==> src/rtl/sm4_pkg.sv <==
// Shared SM4 constants and the round building blocks tau, L (data) and L' (key schedule).
package sm4_pkg;

    typedef logic [31:0] word_t;

    typedef enum logic [1:0] {IDLE, KEYEXP, RUN, HOLD} state_t;

    localparam logic [0:3][31:0] FK = {32'ha3b1bac6, 32'h56aa3350, 32'h677d9197, 32'hb27022dc};

    localparam logic [0:31][31:0] CK = {
        32'h00070e15, 32'h1c232a31, 32'h383f464d, 32'h545b6269,
        32'h70777e85, 32'h8c939aa1, 32'ha8afb6bd, 32'hc4cbd2d9,
        32'he0e7eef5, 32'hfc030a11, 32'h181f262d, 32'h343b4249,
        32'h50575e65, 32'h6c737a81, 32'h888f969d, 32'ha4abb2b9,
        32'hc0c7ced5, 32'hdce3eaf1, 32'hf8ff060d, 32'h141b2229,
        32'h30373e45, 32'h4c535a61, 32'h686f767d, 32'h848b9299,
        32'ha0a7aeb5, 32'hbcc3cad1, 32'hd8dfe6ed, 32'hf4fb0209,
        32'h10171e25, 32'h2c333a41, 32'h484f565d, 32'h646b7279
    };

    // Element 0 sits in the most significant byte, so SBOX[x] reads row-major.
    localparam logic [0:255][7:0] SBOX = {
        128'hd690e9fecce13db716b614c228fb2c05,
        128'h2b679a762abe04c3aa44132649860699,
        128'h9c4250f491ef987a33540b43edcfac62,
        128'he4b31ca9c908e89580df94fa758f3fa6,
        128'h4707a7fcf37317ba83593c19e6854fa8,
        128'h686b81b27164da8bf8eb0f4b70569d35,
        128'h1e240e5e6358d1a225227c3b01217887,
        128'hd40046579fd327524c3602e7a0c4c89e,
        128'heabf8ad240c738b5a3f7f2cef96115a1,
        128'he0ae5da49b341a55ad933230f58cb1e3,
        128'h1df6e22e8266ca60c02923ab0d534e6f,
        128'hd5db3745defd8e2f03ff6a726d6c5b51,
        128'h8d1baf92bbddbc7f11d95c411f105ad8,
        128'h0ac13188a5cd7bbd2d74d012b8e5b4b0,
        128'h8969974a0c96777e65b9f109c56ec684,
        128'h18f07dec3adc4d2079ee5f3ed7cb3948
    };

    function automatic word_t tau(input word_t a);
        return {SBOX[a[31:24]], SBOX[a[23:16]], SBOX[a[15:8]], SBOX[a[7:0]]};
    endfunction

    function automatic word_t l_data(input word_t b);
        return b ^ {b[29:0], b[31:30]} ^ {b[21:0], b[31:22]}
                 ^ {b[13:0], b[31:14]} ^ {b[7:0], b[31:8]};
    endfunction

    function automatic word_t l_key(input word_t b);
        return b ^ {b[18:0], b[31:19]} ^ {b[8:0], b[31:9]};
    endfunction

endpackage

==> src/rtl/sm4_round.sv <==
// One SM4 round: y = x0 ^ Lsel(tau(x1 ^ x2 ^ x3 ^ rk)); key_mode picks L' for the key schedule.
module sm4_round
    import sm4_pkg::*;
(
    input  word_t x0,
    input  word_t x1,
    input  word_t x2,
    input  word_t x3,
    input  word_t rk,
    input  logic  key_mode,
    output word_t y
);

    word_t t;

    assign t = tau(x1 ^ x2 ^ x3 ^ rk);
    assign y = x0 ^ (key_mode ? l_key(t) : l_data(t));

endmodule

==> src/rtl/sm4_iter_ctrl.sv <==
// Iterative SM4 engine: UNROLL chained rounds shared between key expansion and encrypt/decrypt.
module sm4_iter_ctrl
    import sm4_pkg::*;
#(
    parameter int UNROLL = 1
) (
    input  logic         clk,
    input  logic         rst,
    input  logic         key_valid,
    output logic         key_ready,
    input  logic [127:0] key,
    input  logic         in_valid,
    output logic         in_ready,
    input  logic         in_decrypt,
    input  logic [127:0] in_data,
    output logic         out_valid,
    input  logic         out_ready,
    output logic [127:0] out_data,
    output logic         keys_loaded
);

    if (UNROLL != 1 && UNROLL != 2 && UNROLL != 4) begin : g_bad_unroll
        $error("sm4_iter_ctrl: UNROLL must be 1, 2 or 4");
    end

    localparam logic [4:0] STEP = 5'(UNROLL);
    localparam logic [4:0] LAST = 5'(32 - UNROLL);

    state_t          state, state_d;
    logic [4:0]      ctr;
    logic [3:0][31:0] x_q;            // x_q[0] is the oldest word of the sliding window
    logic            dec_q;
    word_t           rk_q [0:31];
    logic            key_acc, in_acc, last, key_mode;
    logic [3:0][31:0] ch [0:UNROLL];

    assign last     = (ctr == LAST);
    assign key_mode = (state == KEYEXP);
    assign ch[0]    = x_q;

    for (genvar u = 0; u < UNROLL; u++) begin : g_rnd
        logic [4:0] idx;
        word_t      rk_u, y;

        assign idx  = ctr + 5'(u);
        assign rk_u = key_mode ? CK[idx] : (dec_q ? rk_q[5'd31 - idx] : rk_q[idx]);

        sm4_round u_round (
            .x0(ch[u][0]), .x1(ch[u][1]), .x2(ch[u][2]), .x3(ch[u][3]),
            .rk(rk_u), .key_mode(key_mode), .y(y)
        );

        assign ch[u+1] = {y, ch[u][3], ch[u][2], ch[u][1]};
    end

    always_comb begin
        state_d   = state;
        key_ready = 1'b0;
        in_ready  = 1'b0;
        key_acc   = 1'b0;
        in_acc    = 1'b0;
        case (state)
            IDLE: begin
                key_ready = 1'b1;
                in_ready  = keys_loaded && !key_valid;   // a pending key always wins
                key_acc   = key_valid;
                in_acc    = in_valid && keys_loaded && !key_valid;
                if (key_acc)     state_d = KEYEXP;
                else if (in_acc) state_d = RUN;
            end
            KEYEXP:  if (last) state_d = IDLE;
            RUN:     if (last) state_d = HOLD;
            HOLD:    if (out_ready) state_d = IDLE;
            default: state_d = IDLE;
        endcase
    end

    always_ff @(posedge clk or posedge rst) begin
        if (rst) state <= IDLE;
        else     state <= state_d;
    end

    always_ff @(posedge clk or posedge rst) begin
        if (rst) begin
            ctr         <= '0;
            x_q         <= '0;
            dec_q       <= 1'b0;
            keys_loaded <= 1'b0;
            out_valid   <= 1'b0;
            out_data    <= '0;
        end else begin
            case (state)
                IDLE: begin
                    if (key_acc) begin
                        for (int k = 0; k < 4; k++) x_q[k] <= key[127-32*k -: 32] ^ FK[k];
                        keys_loaded <= 1'b0;
                        ctr         <= '0;
                    end else if (in_acc) begin
                        for (int k = 0; k < 4; k++) x_q[k] <= in_data[127-32*k -: 32];
                        dec_q <= in_decrypt;
                        ctr   <= '0;
                    end
                end
                KEYEXP: begin
                    x_q <= ch[UNROLL];
                    ctr <= ctr + STEP;
                    if (last) keys_loaded <= 1'b1;
                end
                RUN: begin
                    x_q <= ch[UNROLL];
                    ctr <= ctr + STEP;
                    // Window after round 31 is {X35,X34,X33,X32}, already in output order.
                    if (last) begin
                        out_data  <= ch[UNROLL];
                        out_valid <= 1'b1;
                    end
                end
                HOLD: if (out_ready) out_valid <= 1'b0;
                default: ;
            endcase
        end
    end

    // Round-key store has no reset; keys_loaded alone says whether it is usable.
    always_ff @(posedge clk) begin
        if (state == KEYEXP)
            for (int u = 0; u < UNROLL; u++) rk_q[ctr + 5'(u)] <= ch[u+1][3];
    end

endmodule

==> config.mk <==
export PLATFORM = ihp-sg13g2
export DESIGN_NAME = sm4_iter_ctrl
export DESIGN_NICKNAME = d
export VERILOG_FILES = /design/src/rtl/sm4_pkg.sv /design/src/rtl/sm4_round.sv /design/src/rtl/sm4_iter_ctrl.sv
export SDC_FILE = /design/constraint.sdc
export NUM_CORES = 2
export LEC_CHECK = 0
export BUFFER_PORTS_ARGS = -buffer_cell sg13g2_buf_2
export CAP_MARGIN = 30
export CELL_PAD_IN_SITES_DETAIL_PLACEMENT = 0
export CELL_PAD_IN_SITES_GLOBAL_PLACEMENT = 2
export CORE_ASPECT_RATIO = 1.5
export CORE_MARGIN = 22
export CORE_UTILIZATION = 40
export CTS_BUF_LIST = sg13g2_buf_2 sg13g2_buf_4 sg13g2_buf_8
export DETAILED_ROUTE_END_ITERATION = 8
export PLACE_DENSITY_LB_ADDON = 0.05
export SLEW_MARGIN = 30
export SYNTH_ARGS = -nofsm -noshare
export SYNTH_HDL_FRONTEND = slang
export SYNTH_HIERARCHICAL = 1
export SYNTH_SLANG_ARGS = --single-unit
==> constraint.sdc <==
create_clock -name clk -period 15.6 [get_ports clk]
set_clock_uncertainty 0.1 [all_clocks]
set_input_delay 1.56 -clock clk [delete_from_list [all_inputs] [get_ports clk]]
set_output_delay 1.56 -clock clk [all_outputs]
set_load 0.01 [all_outputs]
==> impl_metrics.env <==
export IMPL_status="complete, no violations"
export IMPL_area_delta_synth_final_pct=7.08
export IMPL_antenna_found_initial=9
export IMPL_port_buffers=393
export IMPL_yosys_top_cells_count="mux2_1 (1,430), dfrbpq_1 (1,290), o21ai_1 (750), nand2_1 (689), mux4_1 (434)"
export IMPL_critical_path_class="reg -> reg"
export IMPL_worst_slack_ns=6.12
export IMPL_core_area_um2=393000
export IMPL_crit_fanout=8
export IMPL_fp_dieW_um=557
export IMPL_synth_mux_area_frac=0.270
export IMPL_syn_inst=8140
export IMPL_synth_simple_area_share=0.107
export IMPL_synth_area_um2=158000
export IMPL_ys_top_cells_by_area="dfrbpq_1 (40%), mux2_1 (16%), mux4_1 (10%)"
export IMPL_dr_wl_metal3_um=215000
export IMPL_viasPerCell=7.57
export IMPL_crit_top_cell="buf_1"
export IMPL_antenna_left=0
export IMPL_ys_flop_type="dfrbpq_1"
export IMPL_cts_resized=0
export IMPL_grt_pass1_vias=73300
export IMPL_h_tree_depth=5
export IMPL_io_pins=394
export IMPL_avgSynthCellArea_um2=19.4
export IMPL_grt_pass1_wl_um=720000
export IMPL_min_path_type="reg -> reg"
export IMPL_taps=0
export IMPL_finalSetupTns_ns=0
export IMPL_finalSetupViolations=0
export IMPL_cts_buffers=204
export IMPL_cts_buffer_depth=4
export IMPL_critPathMaxStageDelay_ns=0.76
export IMPL_critPathRequiredTime_ns=15.85
export IMPL_ys_warn_count=4
export IMPL_rsz0062_at_grt="no"
export IMPL_stdcell_area_um2=169000
export IMPL_grt_start_max_net_pins=9
export IMPL_wl_per_cell_um=53.6
export IMPL_vias=75500
export IMPL_insertedDiodeCount=0
export IMPL_ys_types=42
export IMPL_die_area_um2=452000
export IMPL_hold_violations=0
export IMPL_fin_crit_ns=9.48
export IMPL_synth_compound_area_share=0.106
export IMPL_crit_path_end_kind="flip-flop"
export IMPL_post_place_ws_ns=6.29
export IMPL_relSlewSlack=0.460
export IMPL_synth_comb_area_leader="multiplexers"
export IMPL_fin_nets=10200
export IMPL_wl_um=535000
export IMPL_rows=203
export IMPL_ys_seq_area_frac=0.401
export IMPL_slew_violations=0
export IMPL_start_util=0.401
export IMPL_drt_iter0_drc=7065
export IMPL_drive_gt1_frac=0.0657
export IMPL_dp_hpwl_um=424000
export IMPL_fp_dieH_um=813
export IMPL_cts_sinks=1290
export IMPL_postCtsSetupRepairBufs=0
export IMPL_post_route_period_util=0.607
export IMPL_cp_slowest_cell="a221oi_1"
export IMPL_hold_buffers=0
export IMPL_wl_metal2_um=272000
export IMPL_fill_cells=23800
export IMPL_drv_cap=0
export IMPL_drv_fanout=0
export IMPL_gp_congestion=0.656
export IMPL_max_freq_mhz=106
export IMPL_synth_most_common_cell="mux2_1"
export IMPL_clock_root_buffer="buf_8"
export IMPL_synth_xor_area_share=0.0286
export IMPL_firstDrtPassIters=5
export IMPL_worst_slew_pin_slew_ns=1.35
export IMPL_drc=0
export IMPL_grt_overflow=0
export IMPL_yosys_register_bits=1290
export IMPL_clk_latency_ns=0.50
export IMPL_synth_area_leader_cell="dfrbpq_1"
export IMPL_arrival_ns=9.72
export IMPL_worst_r2r_setup_slack_ns=6.12
export IMPL_grt_use_total=0.147
export IMPL_path_clk_slew_ns=0.04
export IMPL_cts_tree="built"
export IMPL_whs_ns=0.198
export IMPL_synth_top_area_frac=0.401
export IMPL_cp_start_kind="flip-flop"
export IMPL_dpl_instance_area_um2=164000
export IMPL_wl_metal4_um=47700
cells in the final DEF (no fill, tap or decap), types with 7 or more instances in the layout:
cell,netlist,routed
dfrbpq_1,1290,1290
a221oi_1,183,183
buf_8,212,215
or3_1,16,16
mux2_1,1430,1430
nand2_1,689,689
or2_1,24,24
inv_2,7,9
nor3_1,139,139
tiehi,1,1024
nand2b_1,168,168
mux4_1,434,434
nor2_1,371,371
a22oi_1,278,278
and2_1,27,27
and3_1,20,20
buf_2,266,393
a21o_1,48,48
xnor2_1,204,204
nand3b_1,22,22
o21ai_1,750,750
a21oi_1,400,400
nor2b_1,19,19
nand2_2,12,12
nand3_1,264,264
buf_1,251,1212
inv_1,11,11
xor2_1,107,107
nor2_2,10,10
nand4_1,135,135
and4_1,7,7
nor4_1,49,49
cells by family after synthesis:
| logic type | Yosys count |
|---|---|
| AOI/OAI and AO/OA | 1663 |
| xor gates and xnor gates | 311 |
| buffers and inverters | 1024 |
| DFF | 1290 |
| muxes | 1864 |
| other | 1 |
| and+or+nand+nor | 1987 |
registers in the layout, summed over array words and instances, names as in the netlist:
name	cells
keys_loaded	1
out_valid	1
rk_q	1024
dec_q	1
ch	128
out_data	128
state	2
ctr	5
routing by layer:
| layer | GRT usage | vias to the layer above | share of wire |
|---|---|---|---|
| Metal5 | 0 | - | 0.0014 |
| Metal4 | 0.0201 | 108 | 0.089 |
| Metal3 | 0.210 | 4215 | 0.40 |
| Metal2 | 0.377 | 37200 | 0.51 |
| Metal1 | - | 34000 | - |
metrics by stage:
step | std cells | util
after floorplan | 9163 | -
after global placement | 9762 | 0.417
after detailed placement | 9762 | 0.417
after CTS | 9980 | 0.430
after global routing | 9980 | 0.430
final | 9980 | 0.430
path summary, 6_finish.rpt:
check / cells past startpoint / end / startpoint
worst max-delay path: 35 / rk_q[2][9] / ctr[1]
worst min-delay path: 2 / ch[156] / ch[156]
worst max register to register: 35 / rk_q[2][9] / ctr[1]
worst min register to register: 2 / ch[156] / ch[156]
max in group asynchronous: 9 / out_data[61] / rst
min in group asynchronous: 2 / out_data[98] / rst
worst max-delay path, delay by kind of cell, from the launching register on:
| family | cells | cell delay [ns] |
|---|---|---|
| AO/OA/AOI/OAI | 5 | 1.25 |
| XOR/XNOR | 4 | 1.33 |
| buffers and inverters | 17 | 4.31 |
| flip-flops | 1 | 0.26 |
| multiplexers | 3 | 0.62 |
| AND/OR/NAND/NOR | 6 | 1.46 |
area by class of cell:
cell class	count	area, um2	share of cell area
Inverter	18	111	0.000656
Clock inverter	3	25.4	0.000150
Tie cell	1024	7430	0.0440
Sequential cell	1290	63200	0.374
Clock buffer	215	5070	0.0300
Timing Repair Buffer	1605	12400	0.0732
Multi-Input combinational cell	5825	80600	0.478
Power is not shown: default switching activity piles up to over one toggle a cycle in this logic, so the estimate is an artifact.
